File: config.mk
export PLATFORM = asap7
export DESIGN_NAME = mem_bist_ctrl
export DESIGN_NICKNAME = d
export VERILOG_FILES = /design/src/rtl/mem_pkg.sv /design/src/rtl/mem_bist_chk.sv /design/src/rtl/mem_bist_ctrl.sv
export SDC_FILE = /design/constraint.sdc
export NUM_CORES = 1
export LEC_CHECK = 0
export ABC_CLOCK_PERIOD_IN_PS = 200
export BUFFER_PORTS_ARGS = -buffer_cell BUFx2_ASAP7_75t_R
export CORE_MARGIN = 1
export CORE_UTILIZATION = 44
export CORNER = BC
export CTS_CLUSTER_DIAMETER = 25
export DETAILED_ROUTE_END_ITERATION = 7
export PLACE_DENSITY_LB_ADDON = 0.08
export SLEW_MARGIN = 20
export SYNTH_ARGS = -nofsm -noshare
export SYNTH_HDL_FRONTEND = slang
export SYNTH_SLANG_ARGS = --single-unit
File: constraint.sdc
# times in ps, capacitances in fF
create_clock -name clk -period 200 [get_ports clk]
set_input_delay 20 -clock clk [delete_from_list [all_inputs] [get_ports clk]]
set_output_delay 20 -clock clk [all_outputs]
set_load 1 [all_outputs]
File: src/rtl/mem_pkg.sv
// Shared types and defaults for the memory BIST controller and its checker.
package mem_pkg;

  localparam int ADDR_W = 5;
  localparam int DATA_W = 8;
  localparam int ERR_W  = 6;

  typedef enum logic [2:0] {
    S_IDLE  = 3'd0,
    S_WRITE = 3'd1,
    S_READ  = 3'd2,
    S_DRAIN = 3'd3,
    S_DONE  = 3'd4
  } bist_state_t;

  typedef enum logic [1:0] {
    PAT_CLR  = 2'd0,
    PAT_ADDR = 2'd1,
    PAT_INV  = 2'd2
  } bist_pat_t;

  // Word written/expected at address a; callers truncate to their data width.
  function automatic logic [31:0] exp_data(bist_pat_t pat, logic [31:0] a);
    case (pat)
      PAT_CLR:  return '0;
      PAT_ADDR: return a;
      PAT_INV:  return ~a;
      default:  return '0;
    endcase
  endfunction

endpackage

File: src/rtl/mem_bist_chk.sv
// Read-back checker: registers the expected word at issue, compares one cycle
// later, keeps a saturating error count and the first failing address.
module mem_bist_chk
  import mem_pkg::*;
#(
  parameter int ADDR_W = mem_pkg::ADDR_W,
  parameter int DATA_W = mem_pkg::DATA_W,
  parameter int ERR_W  = mem_pkg::ERR_W
) (
  input  logic              clk,
  input  logic              rst_n,
  input  logic              clr,
  input  logic              en,
  input  logic [ADDR_W-1:0] addr,
  input  logic [DATA_W-1:0] exp_word,
  input  logic [DATA_W-1:0] data_out,
  output logic [ERR_W-1:0]  err_count,
  output logic [ADDR_W-1:0] fail_addr
);

  localparam logic [ERR_W-1:0] ERR_MAX = '1;

  logic              valid_q;
  logic [ADDR_W-1:0] addr_q;
  logic [DATA_W-1:0] exp_q;

  always_ff @(posedge clk) begin
    if (!rst_n || clr) begin
      valid_q   <= 1'b0;
      addr_q    <= '0;
      exp_q     <= '0;
      err_count <= '0;
      fail_addr <= '0;
    end else begin
      valid_q <= en;
      if (en) begin
        addr_q <= addr;
        exp_q  <= exp_word;
      end
      if (valid_q && (data_out != exp_q)) begin
        if (err_count != ERR_MAX) err_count <= err_count + 1'b1;
        // A saturating count never returns to zero, so zero marks the first miss.
        if (err_count == '0) fail_addr <= addr_q;
      end
    end
  end

endmodule

File: src/rtl/mem_bist_ctrl.sv
// BIST sequencer for the 32x8 single-port memory: clear, address and
// inverted-address patterns, each written in full and then read back.
//
// state   | meaning
// IDLE    | waiting for start, no memory access
// WRITE   | writing the current pattern, one address per cycle
// READ    | reading the pattern back, one address per cycle
// DRAIN   | no access; the last read of the pattern is compared
// DONE    | results held until the next start
module mem_bist_ctrl
  import mem_pkg::*;
#(
  parameter int ADDR_W = mem_pkg::ADDR_W,
  parameter int DATA_W = mem_pkg::DATA_W,
  parameter int ERR_W  = mem_pkg::ERR_W
) (
  input  logic              clk,
  input  logic              rst_n,
  input  logic              start,
  output logic              busy,
  output logic              done,
  output logic              pass,
  output logic [ERR_W-1:0]  err_count,
  output logic [ADDR_W-1:0] fail_addr,
  output logic [ADDR_W-1:0] addr,
  output logic              read,
  output logic              write,
  output logic [DATA_W-1:0] data_in,
  input  logic [DATA_W-1:0] data_out
);

  localparam logic [ADDR_W-1:0] ADDR_LAST = '1;

  bist_state_t       state;
  bist_pat_t         pat;
  bist_pat_t         pat_nxt;
  logic [ADDR_W-1:0] addr_nxt;
  logic [DATA_W-1:0] exp_word;
  logic              accept;

  assign addr_nxt = addr + 1'b1;
  assign pat_nxt  = (pat == PAT_CLR) ? PAT_ADDR : PAT_INV;
  assign exp_word = DATA_W'(exp_data(pat, 32'(addr)));
  assign accept   = start && ((state == S_IDLE) || (state == S_DONE));
  assign pass     = done && (err_count == '0);

  always_ff @(posedge clk) begin
    if (!rst_n) begin
      state   <= S_IDLE;
      pat     <= PAT_CLR;
      addr    <= '0;
      read    <= 1'b0;
      write   <= 1'b0;
      data_in <= '0;
      busy    <= 1'b0;
      done    <= 1'b0;
    end else begin
      case (state)
        S_IDLE, S_DONE: begin
          if (start) begin
            state   <= S_WRITE;
            pat     <= PAT_CLR;
            addr    <= '0;
            write   <= 1'b1;
            read    <= 1'b0;
            data_in <= DATA_W'(exp_data(PAT_CLR, 32'd0));
            busy    <= 1'b1;
            done    <= 1'b0;
          end
        end
        S_WRITE: begin
          if (addr == ADDR_LAST) begin
            state <= S_READ;
            write <= 1'b0;
            read  <= 1'b1;
            addr  <= '0;
          end else begin
            addr    <= addr_nxt;
            data_in <= DATA_W'(exp_data(pat, 32'(addr_nxt)));
          end
        end
        S_READ: begin
          if (addr == ADDR_LAST) begin
            state <= S_DRAIN;
            read  <= 1'b0;
            addr  <= '0;
          end else begin
            addr <= addr_nxt;
          end
        end
        S_DRAIN: begin
          if (pat == PAT_INV) begin
            state <= S_DONE;
            busy  <= 1'b0;
            done  <= 1'b1;
          end else begin
            state   <= S_WRITE;
            pat     <= pat_nxt;
            write   <= 1'b1;
            data_in <= DATA_W'(exp_data(pat_nxt, 32'd0));
          end
        end
        default: state <= S_IDLE;
      endcase
    end
  end

  mem_bist_chk #(
    .ADDR_W(ADDR_W),
    .DATA_W(DATA_W),
    .ERR_W (ERR_W)
  ) u_chk (
    .clk      (clk),
    .rst_n    (rst_n),
    .clr      (accept),
    .en       (read),
    .addr     (addr),
    .exp_word (exp_word),
    .data_out (data_out),
    .err_count(err_count),
    .fail_addr(fail_addr)
  );

endmodule

After elaboration in Yosys (flattened, before gate mapping)
Index checks and enable logic that the tools add are counted.
- reduce and logical (&&, ||, !) cells: 24
- multiplexer cells: 30
- eq/ne operators: 16
- $add $sub $neg: 2
- bitwise gates (word level): 2
- operators by type and width (kind ; count):
    two-way mux 8 bit ; 4
    case mux 8 bit (2 select lines) ; 2
    case mux 8 bit (3 select lines) ; 1
    inverter 5 -> 8 bit ; 2
    two-way mux 3 bit ; 4
    != test 2 bit (second input constant) ; 6
    case mux 3 bit (4 select lines) ; 1
    AND reduction 4 bit ; 3
    two-way mux 5 bit ; 2
    case mux 5 bit (2 select lines) ; 1
    AND reduction 3 bit ; 3
    != test 8 bit ; 1
    two-way mux 1 bit ; 7
    adder 6 x 1 -> 6 bit (second input constant) ; 1
    equality test 3 x 2 -> 1 bit (second input constant) ; 2
    zero test 6 bit ; 1
    two-way mux 2 bit ; 3
    != test 6 bit (second input constant) ; 1
    case mux 1 bit (3 select lines) ; 2
    AND reduction 2 bit ; 3
    nonzero test 3 bit ; 2
    adder 5 x 1 -> 5 bit (second input constant) ; 1
    equality test 5 bit (second input constant) ; 1
    equality test 2 bit (second input constant) ; 2
    other kinds (12) ; 18
- input bits: 11
- logic and storage cells: 87
- flip-flop bits (word level): 47
- output and inout port bits: 29

Longest topological paths before layout
Gate-level depths: netlist of run 1.
- word-level depth: 6
- mapped depth: 7
- gate-level depth less buffers: 5

Modules after synthesis
Synthesis of run 1 repeated with hierarchy kept, for this count alone.
- cell total of the unflattened synthesis: 285
- area, all modules: 36.056 um2
- modules (own cells, without submodules) (module ; area an instance (um2) ; cells each ; seq. area each (um2) ; instances):
    mem_bist_ctrl ; 18.779 ; 161 ; 5.832 ; 1
    mem_bist_chk ; 17.277 ; 124 ; 7.290 ; 1

Worst setup path before layout of run 1
No wires, ideal clock.
- path type: register to register
- from: reg addr[0]
- to: reg data_in[6]
- setup slack: 18.5 ps
- data arrival time: 166.3 ps
- cell stages (with the launch flop): 7
- path through: DFFHQNx1 > BUFx4f > OR4x2 > OR2x2 > AOI211x1 > AO21x1 > OA211x2
- cells in the longest elaborated chain, start to end: 3
- RTL lines (what ; line ; text):
    from (decl) ; mem_bist_ctrl.sv:25 ; output logic [ADDR_W-1:0] addr,
    from (signal assigned) ; mem_bist_ctrl.sv:78 ; addr <= addr_nxt;
    from (signal assigned) ; mem_bist_ctrl.sv:88 ; addr <= addr_nxt;
    equality test 5 bit ; mem_bist_ctrl.sv:72 ; if (addr == ADDR_LAST) begin
    != test 2 bit (no line) ; -- ;
    AND reduction 4 bit (no line) ; -- ;
    to (signal assigned) ; mem_bist_ctrl.sv:66 ; data_in <= DATA_W'(exp_data(PAT_CLR, 32'd0));
    to (signal assigned) ; mem_bist_ctrl.sv:79 ; data_in <= DATA_W'(exp_data(pat, 32'(addr_nxt)));
    to (signal assigned) ; mem_bist_ctrl.sv:100 ; data_in <= DATA_W'(exp_data(pat_nxt, 32'd0));
    to (decl) ; mem_bist_ctrl.sv:28 ; output logic [DATA_W-1:0] data_in,
No other way between the ends.
A chain may end at the register's enable or synchronous reset.

Worst setup path after layout of run 1
- from: reg u_chk.err_count[0]
- to: out pass
- cells in the longest elaborated chain, start to end: 2
- RTL lines (what ; line ; text):
    from (decl) ; mem_bist_chk.sv:17 ; output logic [ERR_W-1:0] err_count,
    from (signal assigned) ; mem_bist_chk.sv:41 ; if (err_count != ERR_MAX) err_count <= err_count + 1'b1;
    zero test 6 bit ; mem_bist_ctrl.sv:45 ; assign pass = done && (err_count == '0);
    logical AND 1 bit ; mem_bist_ctrl.sv:45 ;
    to (decl) ; mem_bist_ctrl.sv:22 ; output logic pass,
No other way between the ends.

==> reports/qor.csv, run 1 <==
metric,value,unit
NetSw,0.196,mW
first-iteration detailed-routing DRC count,76,
largest net degree at the start of global routing,20,
VDD IR max,5.08,mV
internal power component,0.575,mW
"Seq/Total Area, Yosys",36.0,%
Vias per Instance,6.42,
CTS Buf Count,5,
startpoint types,register,
Cell Rows,32,
Switching Share,25.4,%
share of cells above drive strength 1,35.6,%
CTS tree,built,
Slew HR,76.9,%
I/O pin count,40,
final core utilization,53.1,%
GPL Wtd Cong,0.516,
clk slew on worst S/H paths,34,ps
Mapped Nets,292,
Final Setup Violations,0,
RSZ-0062 raised after global routing,false,
total power,0.771,mW
total negative setup slack,0,ps
FMAX,5.25,GHz
Hold Crit Class,in2reg,
post-cts gate resize count,0,
"flops & latches, synth",43,
hold buffer count at CTS,2,
DPL Wire Length,493,microns
Pins Over Slew Limit,0,
Clock power frac,38.4,%
worst-case clock buffer depth,2,
status,completed,
first-pass GRT wire length,1.08,mm
# clock sinks,43,
Final min period,191,ps
Buffers on Ports,39,
Final #Nets,336,
sequential share of power,44.9,%
max cap viols,0,
Post-Place Cells,380,
DRT Wirelength,639,microns
starting density of the core,45.5,%
Final ANT Viol Nets,0,
top post-synthesis cells by count,"43 x DFFHQNx1, 41 x INVx1, 26 x AND3x1",
M4 Wirelength,41,microns
clock latency on the worst-skew pair,42,ps
total global routing track utilization,6.76,%
vias in the first global route,2336,
Worst Clk Skew,4.83,ps
Post-Syn Instances,281,
via count,2503,
P per Cell Area,19000,mW/mm^2
Fin. Hold Viols,0,
combinational share of power,16.6,%
Die H,10.9,microns
top-area cell type share of the netlist area,36.0,%
DRT Pass-1 Iters,5,
GRT overflow,0,
die area,119,sq um
"FFs w/ async S/R, synth",0,%
Post-Syn Area per Cell,0.124,sq um
M3 Wirelength,297,microns
cell area after synthesis,34.8,sq um
CP Capture Type,output pin,
Worst Max-Slew Pin Slew,73.8,ps
# fillers,422,
area of the core,76.5,sq um
H-tree depth,2,
most frequent cell after synthesis,DFFHQNx1,
number of diodes,0,
M2 wire length,276,microns
DIE WIDTH,10.9,microns
Layout area overhead,16.7,%
Ys Warns,1,
crit path kind,reg2out,
slack of the worst reg-to-reg path,14,ps
Leak,26.7,nW
cell accounting for the most synthesized area,DFFHQNx1,
CP Max Fanout,6,
Avg WL per Cell,1.64,microns
post-CTS setup buffer count,0,
ys flop type,DFFHQNx1,
number of distinct library cells after synthesis,33,
CTS root buffer,BUFx2,
CP required,180,ps
synth top area cells,"DFFHQNx1 36%, AND3x1 6.5%, OA211x2 5.7%, INVx1 5.2%, AO21x1 5.0%",
final non-filler cell total,390,
worst path arrival time,171,ps
final period utilization,95.3,%
# DRC,0,
## registers in the layout, indices dropped and copies added, names as in the netlist
register         flops
addr                 5
busy                 1
data_in              6
done                 1
pat                  2
read                 1
state                3
u_chk.addr_q         5
u_chk.err_count      6
u_chk.exp_q          6
u_chk.fail_addr      5
u_chk.valid_q        1
write                1
## cells by family after synthesis
| group | synth area share (%) |
|---|---|
| AND/OR/NAND/NOR | 27.6 |
| flip-flops | 36.0 |
| buffers and inverters | 11.1 |
| XOR/XNOR | 4.19 |
| AO/OA/AOI/OAI | 21.2 |
## placed cells by master (no fill, tap or decap), types with 2 or more instances in the layout
cell type  instances
BUFx24             2
BUFx2             46
NAND2x1           18
OAI21x1            2
AOI211x1           8
NOR2x1            17
NOR3x1             4
DFFHQNx1          43
OR2x2              3
XOR2x2             4
INVx1             41
AOI21x1            4
INVx6              2
OA21x2             9
AND2x2             9
AND5x1             2
BUFx3             16
AND3x1            26
OR4x1              4
OR5x1              2
XNOR2x2            4
AO21x1            20
OR3x1             11
OA211x2           17
AND4x1             4
## metrics by stage
step,area (sq um),hold slack [ps],setup slack [ps]
floorplan,34.8,27.3,18.5
global placement,39.1,40.2,13.7
detailed placement,39.1,40.1,12.6
CTS,40.6,0.237,7.69
global route,40.6,0.228,2.93
finish,40.6,0.506,9.41
## worst paths after layout
| kind | from | endpoint | cells after the start |
|---|---|---|---|
| worst max register to register | state[0] | state[0] | 5 |
| worst min register to register | u_chk.fail_addr[3] | u_chk.fail_addr[3] | 1 |
| worst max-delay path | u_chk.err_count[0] | pass | 4 |
| worst min-delay path | rst_n | addr[0] | 3 |
## final cells by class
| type | instances | area (sq um) | share of cell area [%] |
|---|---|---|---|
| repair buffers | 58 | 4.53 | 11.2 |
| flip-flops and latches | 43 | 12.5 | 30.9 |
| multi-input cells | 175 | 18.4 | 45.4 |
| inverters | 42 | 1.91 | 4.70 |
| well taps | 64 | 1.87 | 4.59 |
| clock inverters | 1 | 0.117 | 0.287 |
| clock buffers | 7 | 1.24 | 3.05 |
## critical path, stage by stage, from the launching register on
cell and delay [ps]:
DFFHQNx1 58, NAND2x1 9, OR5x1 39, NOR2x1 9
BUFx2 14
## per-layer routing
layer	track usage, %	up-vias	part of all wire [%]
M6	0	0	0
M5	2.15	0	3.6
M2	16.2	1320	43
M3	12.7	119	46
M1	-	1033	-
M7	0	-	0
M4	1.84	31	6.4
## power by group through the flow
stage | clock (mW) | sequential (mW) | combinational [mW]
finish | 0.296 | 0.347 | 0.128
global route | 0.309 | 0.347 | 0.135
CTS | 0.299 | 0.347 | 0.129
detailed placement | 0 | 0.359 | 0.129
global placement | 0 | 0.359 | 0.129
floorplan | 0 | 0.356 | 0.112
(Power assumes the default switching activity.)
==> run 2: changes to the inputs <==
--- a/config.mk
+++ b/config.mk
@@ -5,7 +5,7 @@
 export SDC_FILE = /design/constraint.sdc
 export NUM_CORES = 1
 export LEC_CHECK = 0
-export ABC_CLOCK_PERIOD_IN_PS = 200
+export ABC_CLOCK_PERIOD_IN_PS = 190
 export BUFFER_PORTS_ARGS = -buffer_cell BUFx2_ASAP7_75t_R
 export CORE_MARGIN = 1
 export CORE_UTILIZATION = 44
==> constraint.sdc (replaced) <==
# times in ps, capacitances in fF
create_clock -name clk -period 190 [get_ports clk]
set_input_delay 19 -clock clk [delete_from_list [all_inputs] [get_ports clk]]
set_output_delay 19 -clock clk [all_outputs]
set_load 1 [all_outputs]
==> reports/qor.csv, run 2 (synthesis results as in run 1) <==
metric,value,unit
worst path arrival time,163,ps
total global routing track utilization,6.84,%
# fillers,429,
number of diodes,0,
Hold Crit Class,in2reg,
largest registers,"data_in x6, u_chk.err_count x6, u_chk.exp_q x6",
NetSw,0.197,mW
Worst Clk Skew,3.95,ps
vias in the first global route,2308,
Switching Share,29.3,%
Layout area overhead,17.2,%
area occupied by multi-input gates,18.4,sq um
DPL Wire Length,497,microns
first-iteration detailed-routing DRC count,24,
Critical-path top delay cell,DFFHQNx2,
first-pass GRT wire length,1.07,mm
Final Setup Violations,0,
internal power component,0.476,mW
DRT Wirelength,659,microns
max cap viols,0,
Die H,10.9,microns
clk slew on worst S/H paths,30,ps
DRT Pass-1 Iters,2,
DIE WIDTH,10.9,microns
final non-filler cell total,400,
Post-Place Cells,386,
Vias per Instance,6.43,
final period utilization,95.8,%
status,completed,
"Cell Chain, Critical Path",NAND2x1 -> OR5x1 -> NOR2x1 -> BUFx2,
CP Max Fanout,5,
Slew HR,83.7,%
GPL Wtd Cong,0.509,
area of the core,76.5,sq um
total negative setup slack,0,ps
Fin. Hold Viols,0,
GRT overflow,0,
P per Cell Area,16500,mW/mm^2
CTS Buf Count,5,
Pins Over Slew Limit,0,
RSZ-0062 raised after global routing,false,
critical path's top delay family,simple AND/OR/NAND/NOR gates,
Clock power frac,24.8,%
via count,2572,
"most common cell after layout, fill and taps aside",BUFx2,
CTS root buffer,BUFx2,
I/O pin count,40,
VDD IR max,4.39,mV
Buffers on Ports,39,
Leak,27.3,nW
Cell Rows,32,
die area,119,sq um
FF/Latch Area,12.6,sq um
H-tree depth,2,
sequential share of power,53.7,%
CP bufs+invs,1,
Final ANT Viol Nets,0,
startpoint types,register,
CP Capture Type,output pin,
share of cells above drive strength 1,37.8,%
Final #Nets,346,
worst setup margin,7.98,ps
largest net degree at the start of global routing,20,
pre-CTS setup slack,8.18,ps
crit path kind,reg2out,
combinational share of power,21.5,%
starting density of the core,45.5,%
Worst Max-Slew Pin Slew,52.3,ps
"Largest stage delay, worst path",52,ps
CP required,171,ps
FMAX,5.49,GHz
CTS tree,built,
worst-case clock buffer depth,2,
final core utilization,53.3,%
clock latency on the worst-skew pair,41,ps
most frequent cells in the layout,"47 x BUFx2, 42 x DFFHQNx1, 41 x INVx1",
Avg WL per Cell,1.65,microns
# DRC,0,
Final min period,182,ps
# clock sinks,43,
run 2: worst paths after layout:
kind	from	endpoint	slack, ps	depth (start not counted)
worst max-delay path	u_chk.err_count[1]	pass	8	4
worst min-delay path	rst_n	addr[0]	0.7	3
worst max register to register	state[1]	data_in[0]	11	6
worst min register to register	u_chk.fail_addr[1]	u_chk.fail_addr[1]	42	1
run 2: per-stage QoR:
step | power, mW | cell area [sq um] | hold WS [ps]
final | 0.673 | 40.8 | 0.667
after global routing | 0.693 | 40.8 | 0.514
after CTS | 0.676 | 40.4 | 0.459
after detailed placement | 0.520 | 39.7 | 40.1
after global placement | 0.519 | 39.7 | 40.2
after floorplan | 0.493 | 34.8 | 26.3
run 2: final cells by class:
cell class              instances  area share (%)
multi-input cells             175            45.2
flip-flops and latches         43            30.8
inverters                      42            4.68
well taps                      64            4.57
repair buffers                 68            13.4
clock buffers                   6            1.07
clock inverters                 2           0.357
run 2: power by group through the flow:
stage / logic (mW) / registers (mW) / clock network (mW)
after floorplan: 0.118 / 0.374 / 0
after detailed placement: 0.144 / 0.375 / 0
final: 0.144 / 0.362 / 0.167
after global routing: 0.151 / 0.362 / 0.179
after global placement: 0.144 / 0.375 / 0
after CTS: 0.145 / 0.362 / 0.169
run 2: worst min-delay path, cell delays in order:
cell	delay, ps
BUFx2	11
INVx1	13
NOR2x1	11
run 2: layer usage:
layer	vias up	routed length, microns	share of wire [%]	track usage [%]
M7	-	0	0	0
M6	0	0	0	0
M5	0	21	3.2	2.01
M4	28	38	5.8	2.11
M3	111	316	48	13.1
M2	1380	283	43	16.0
M1	1053	-	-	-
run 2: timing repair:
action | CTS | global route
setup buffers | 0 | 4
hold endpoints to repair | 1 | 0
hold buffers | 2 | 0
endpoints found under the setup margin | 0 | 5
gates resized for setup | 0 | 1
==> run 3: changes to the inputs <==
--- a/config.mk
+++ b/config.mk
@@ -13,6 +13,7 @@
 export CTS_CLUSTER_DIAMETER = 25
 export DETAILED_ROUTE_END_ITERATION = 7
 export PLACE_DENSITY_LB_ADDON = 0.08
+export REMOVE_ABC_BUFFERS = 1
 export SLEW_MARGIN = 20
 export SYNTH_ARGS = -nofsm -noshare
 export SYNTH_HDL_FRONTEND = slang
==> reports/qor.csv, run 3 (synthesis results as in run 1) <==
metric,value,unit
largest net degree at the start of global routing,20,
M3 Wirelength,323,microns
CP bufs+invs,0,
Die H,10.9,microns
CTS Buf Count,5,
CP required,230,ps
most frequent cells in the layout,"46 x BUFx2, 41 x INVx1, 41 x DFFHQNx1",
critical path's top delay family,simple AND/OR/NAND/NOR gates,
starting density of the core,45.5,%
clock latency on the worst-skew pair,40,ps
Final ANT Viol Nets,0,
H-tree depth,2,
total global routing track utilization,6.88,%
first-iteration detailed-routing DRC count,27,
final period utilization,97.2,%
Final Setup Violations,0,
Final min period,185,ps
CTS tree,built,
combinational share of power,21.0,%
CP Capture Type,register,
Pins Over Slew Limit,0,
Leak,28.4,nW
max cap viols,0,
Worst Max-Slew Pin Slew,73.6,ps
die area,119,sq um
vias in the first global route,2322,
Final #Nets,354,
fin area,41.7,sq um
Avg WL per Cell,1.65,microns
CP Max Fanout,16,
"most common cell after layout, fill and taps aside",BUFx2,
area of the core,76.5,sq um
DRT Pass-1 Iters,2,
slack of the worst reg-to-reg path,5,ps
Cell Rows,32,
I/O pin count,40,
"Cell Area, Placed",39.8,sq um
first-pass GRT wire length,1.07,mm
worst-case clock buffer depth,2,
internal power component,0.521,mW
GPL Wtd Cong,0.519,
Worst Clk Skew,3.43,ps
# clock sinks,43,
worst path arrival time,225,ps
P per Cell Area,17200,mW/mm^2
Fin. Hold Viols,0,
FMAX,5.42,GHz
Buffers on Ports,39,
Switching Share,27.6,%
Critical-path top delay cell,DFFHQNx1,
clk slew on worst S/H paths,30,ps
sequential share of power,50.4,%
"Cell Chain, Critical Path",AND3x1 -> NOR2x1 -> OA211x2,
number of diodes,0,
CTS root buffer,BUFx2,
GRT overflow,0,
VDD IR max,3.56,mV
Vias per Instance,6.35,
via count,2591,
Slew HR,77.0,%
M4 Wirelength,41,microns
M2 wire length,285,microns
# DRC,0,
NetSw,0.198,mW
DIE WIDTH,10.9,microns
final non-filler cell total,408,
Hold Crit Class,in2reg,
share of cells above drive strength 1,39.5,%
crit path kind,reg2reg,
Post-Place Cells,388,
# fillers,446,
DRT Wirelength,672,microns
DPL Wire Length,515,microns
startpoint types,register,
Clock power frac,28.5,%
Layout area overhead,19.7,%
status,completed,
largest registers,"data_in x6, u_chk.err_count x6, u_chk.exp_q x6",
"Largest stage delay, worst path",61,ps
-- run 3: cell types whose count changed in the layout (fill, tap and decap cells not counted), sizes merged --
cell / change
INV: -1
BUF: +9
-- run 3: worst reg2reg max path, delay by kind of cell, from the launching register on --
family	cells	stage delay [ps]
compound gates	1	50
flops	1	61
simple gates	2	73
-- run 3: power by group through the flow --
stage | logic, mW | clock network (mW) | registers (mW)
after detailed placement | 0.147 | 0 | 0.376
after CTS | 0.148 | 0.207 | 0.363
after global placement | 0.147 | 0 | 0.376
final | 0.151 | 0.205 | 0.362
after floorplan | 0.0935 | 0 | 0.382
after global routing | 0.158 | 0.217 | 0.363
-- run 3: stage by stage --
step	worst slack, ps	hold slack (ps)	setup TNS, ps	utilization [%]	total power, mW
floorplan	-12.6	19.0	-162	-	0.475
global placement	4.36	37.1	0	52.1	0.523
detailed placement	3.45	37.1	0	52.1	0.523
CTS	3.26	2.26	0	53.3	0.718
global route	-1.04	1.79	-1.30	54.5	0.738
finish	5.33	3.43	0	54.5	0.719
-- run 3: final cells by class --
| type | instances | area [sq um] | area share [%] |
|---|---|---|---|
| Multi-Input combinational cell | 175 | 18.4 | 44.2 |
| Clock inverter | 1 | 0.0729 | 0.175 |
| Inverter | 42 | 1.91 | 4.58 |
| Timing Repair Buffer | 76 | 6.11 | 14.7 |
| Tap cell | 64 | 1.87 | 4.48 |
| Clock buffer | 7 | 0.714 | 1.71 |
| Sequential cell | 43 | 12.6 | 30.2 |
-- run 3: what timing repair did --
action                                  4_1_cts  5_1_grt
endpoints found under the hold margin         2        0
hold buffers                                  2        0
setup buffers                                 0       10
endpoints found under the setup margin        0       13
gates resized for setup                       0        2
-- run 3: layer usage --
| metal | track usage [%] | vias up | share of wire [%] |
|---|---|---|---|
| M1 | - | 1069 | - |
| M6 | 0 | 0 | 0 |
| M4 | 1.64 | 34 | 6.1 |
| M3 | 13.5 | 115 | 48 |
| M5 | 2.19 | 0 | 3.3 |
| M7 | 0 | - | 0 |
| M2 | 16.1 | 1373 | 42 |
-- run 3: worst paths after layout --
check	start	endpoint	depth (start not counted)
max	state[1]	u_chk.exp_q[0]	3
min	rst_n	busy	3
max reg2reg	state[1]	u_chk.exp_q[0]	3
min reg2reg	u_chk.fail_addr[0]	u_chk.fail_addr[0]	1
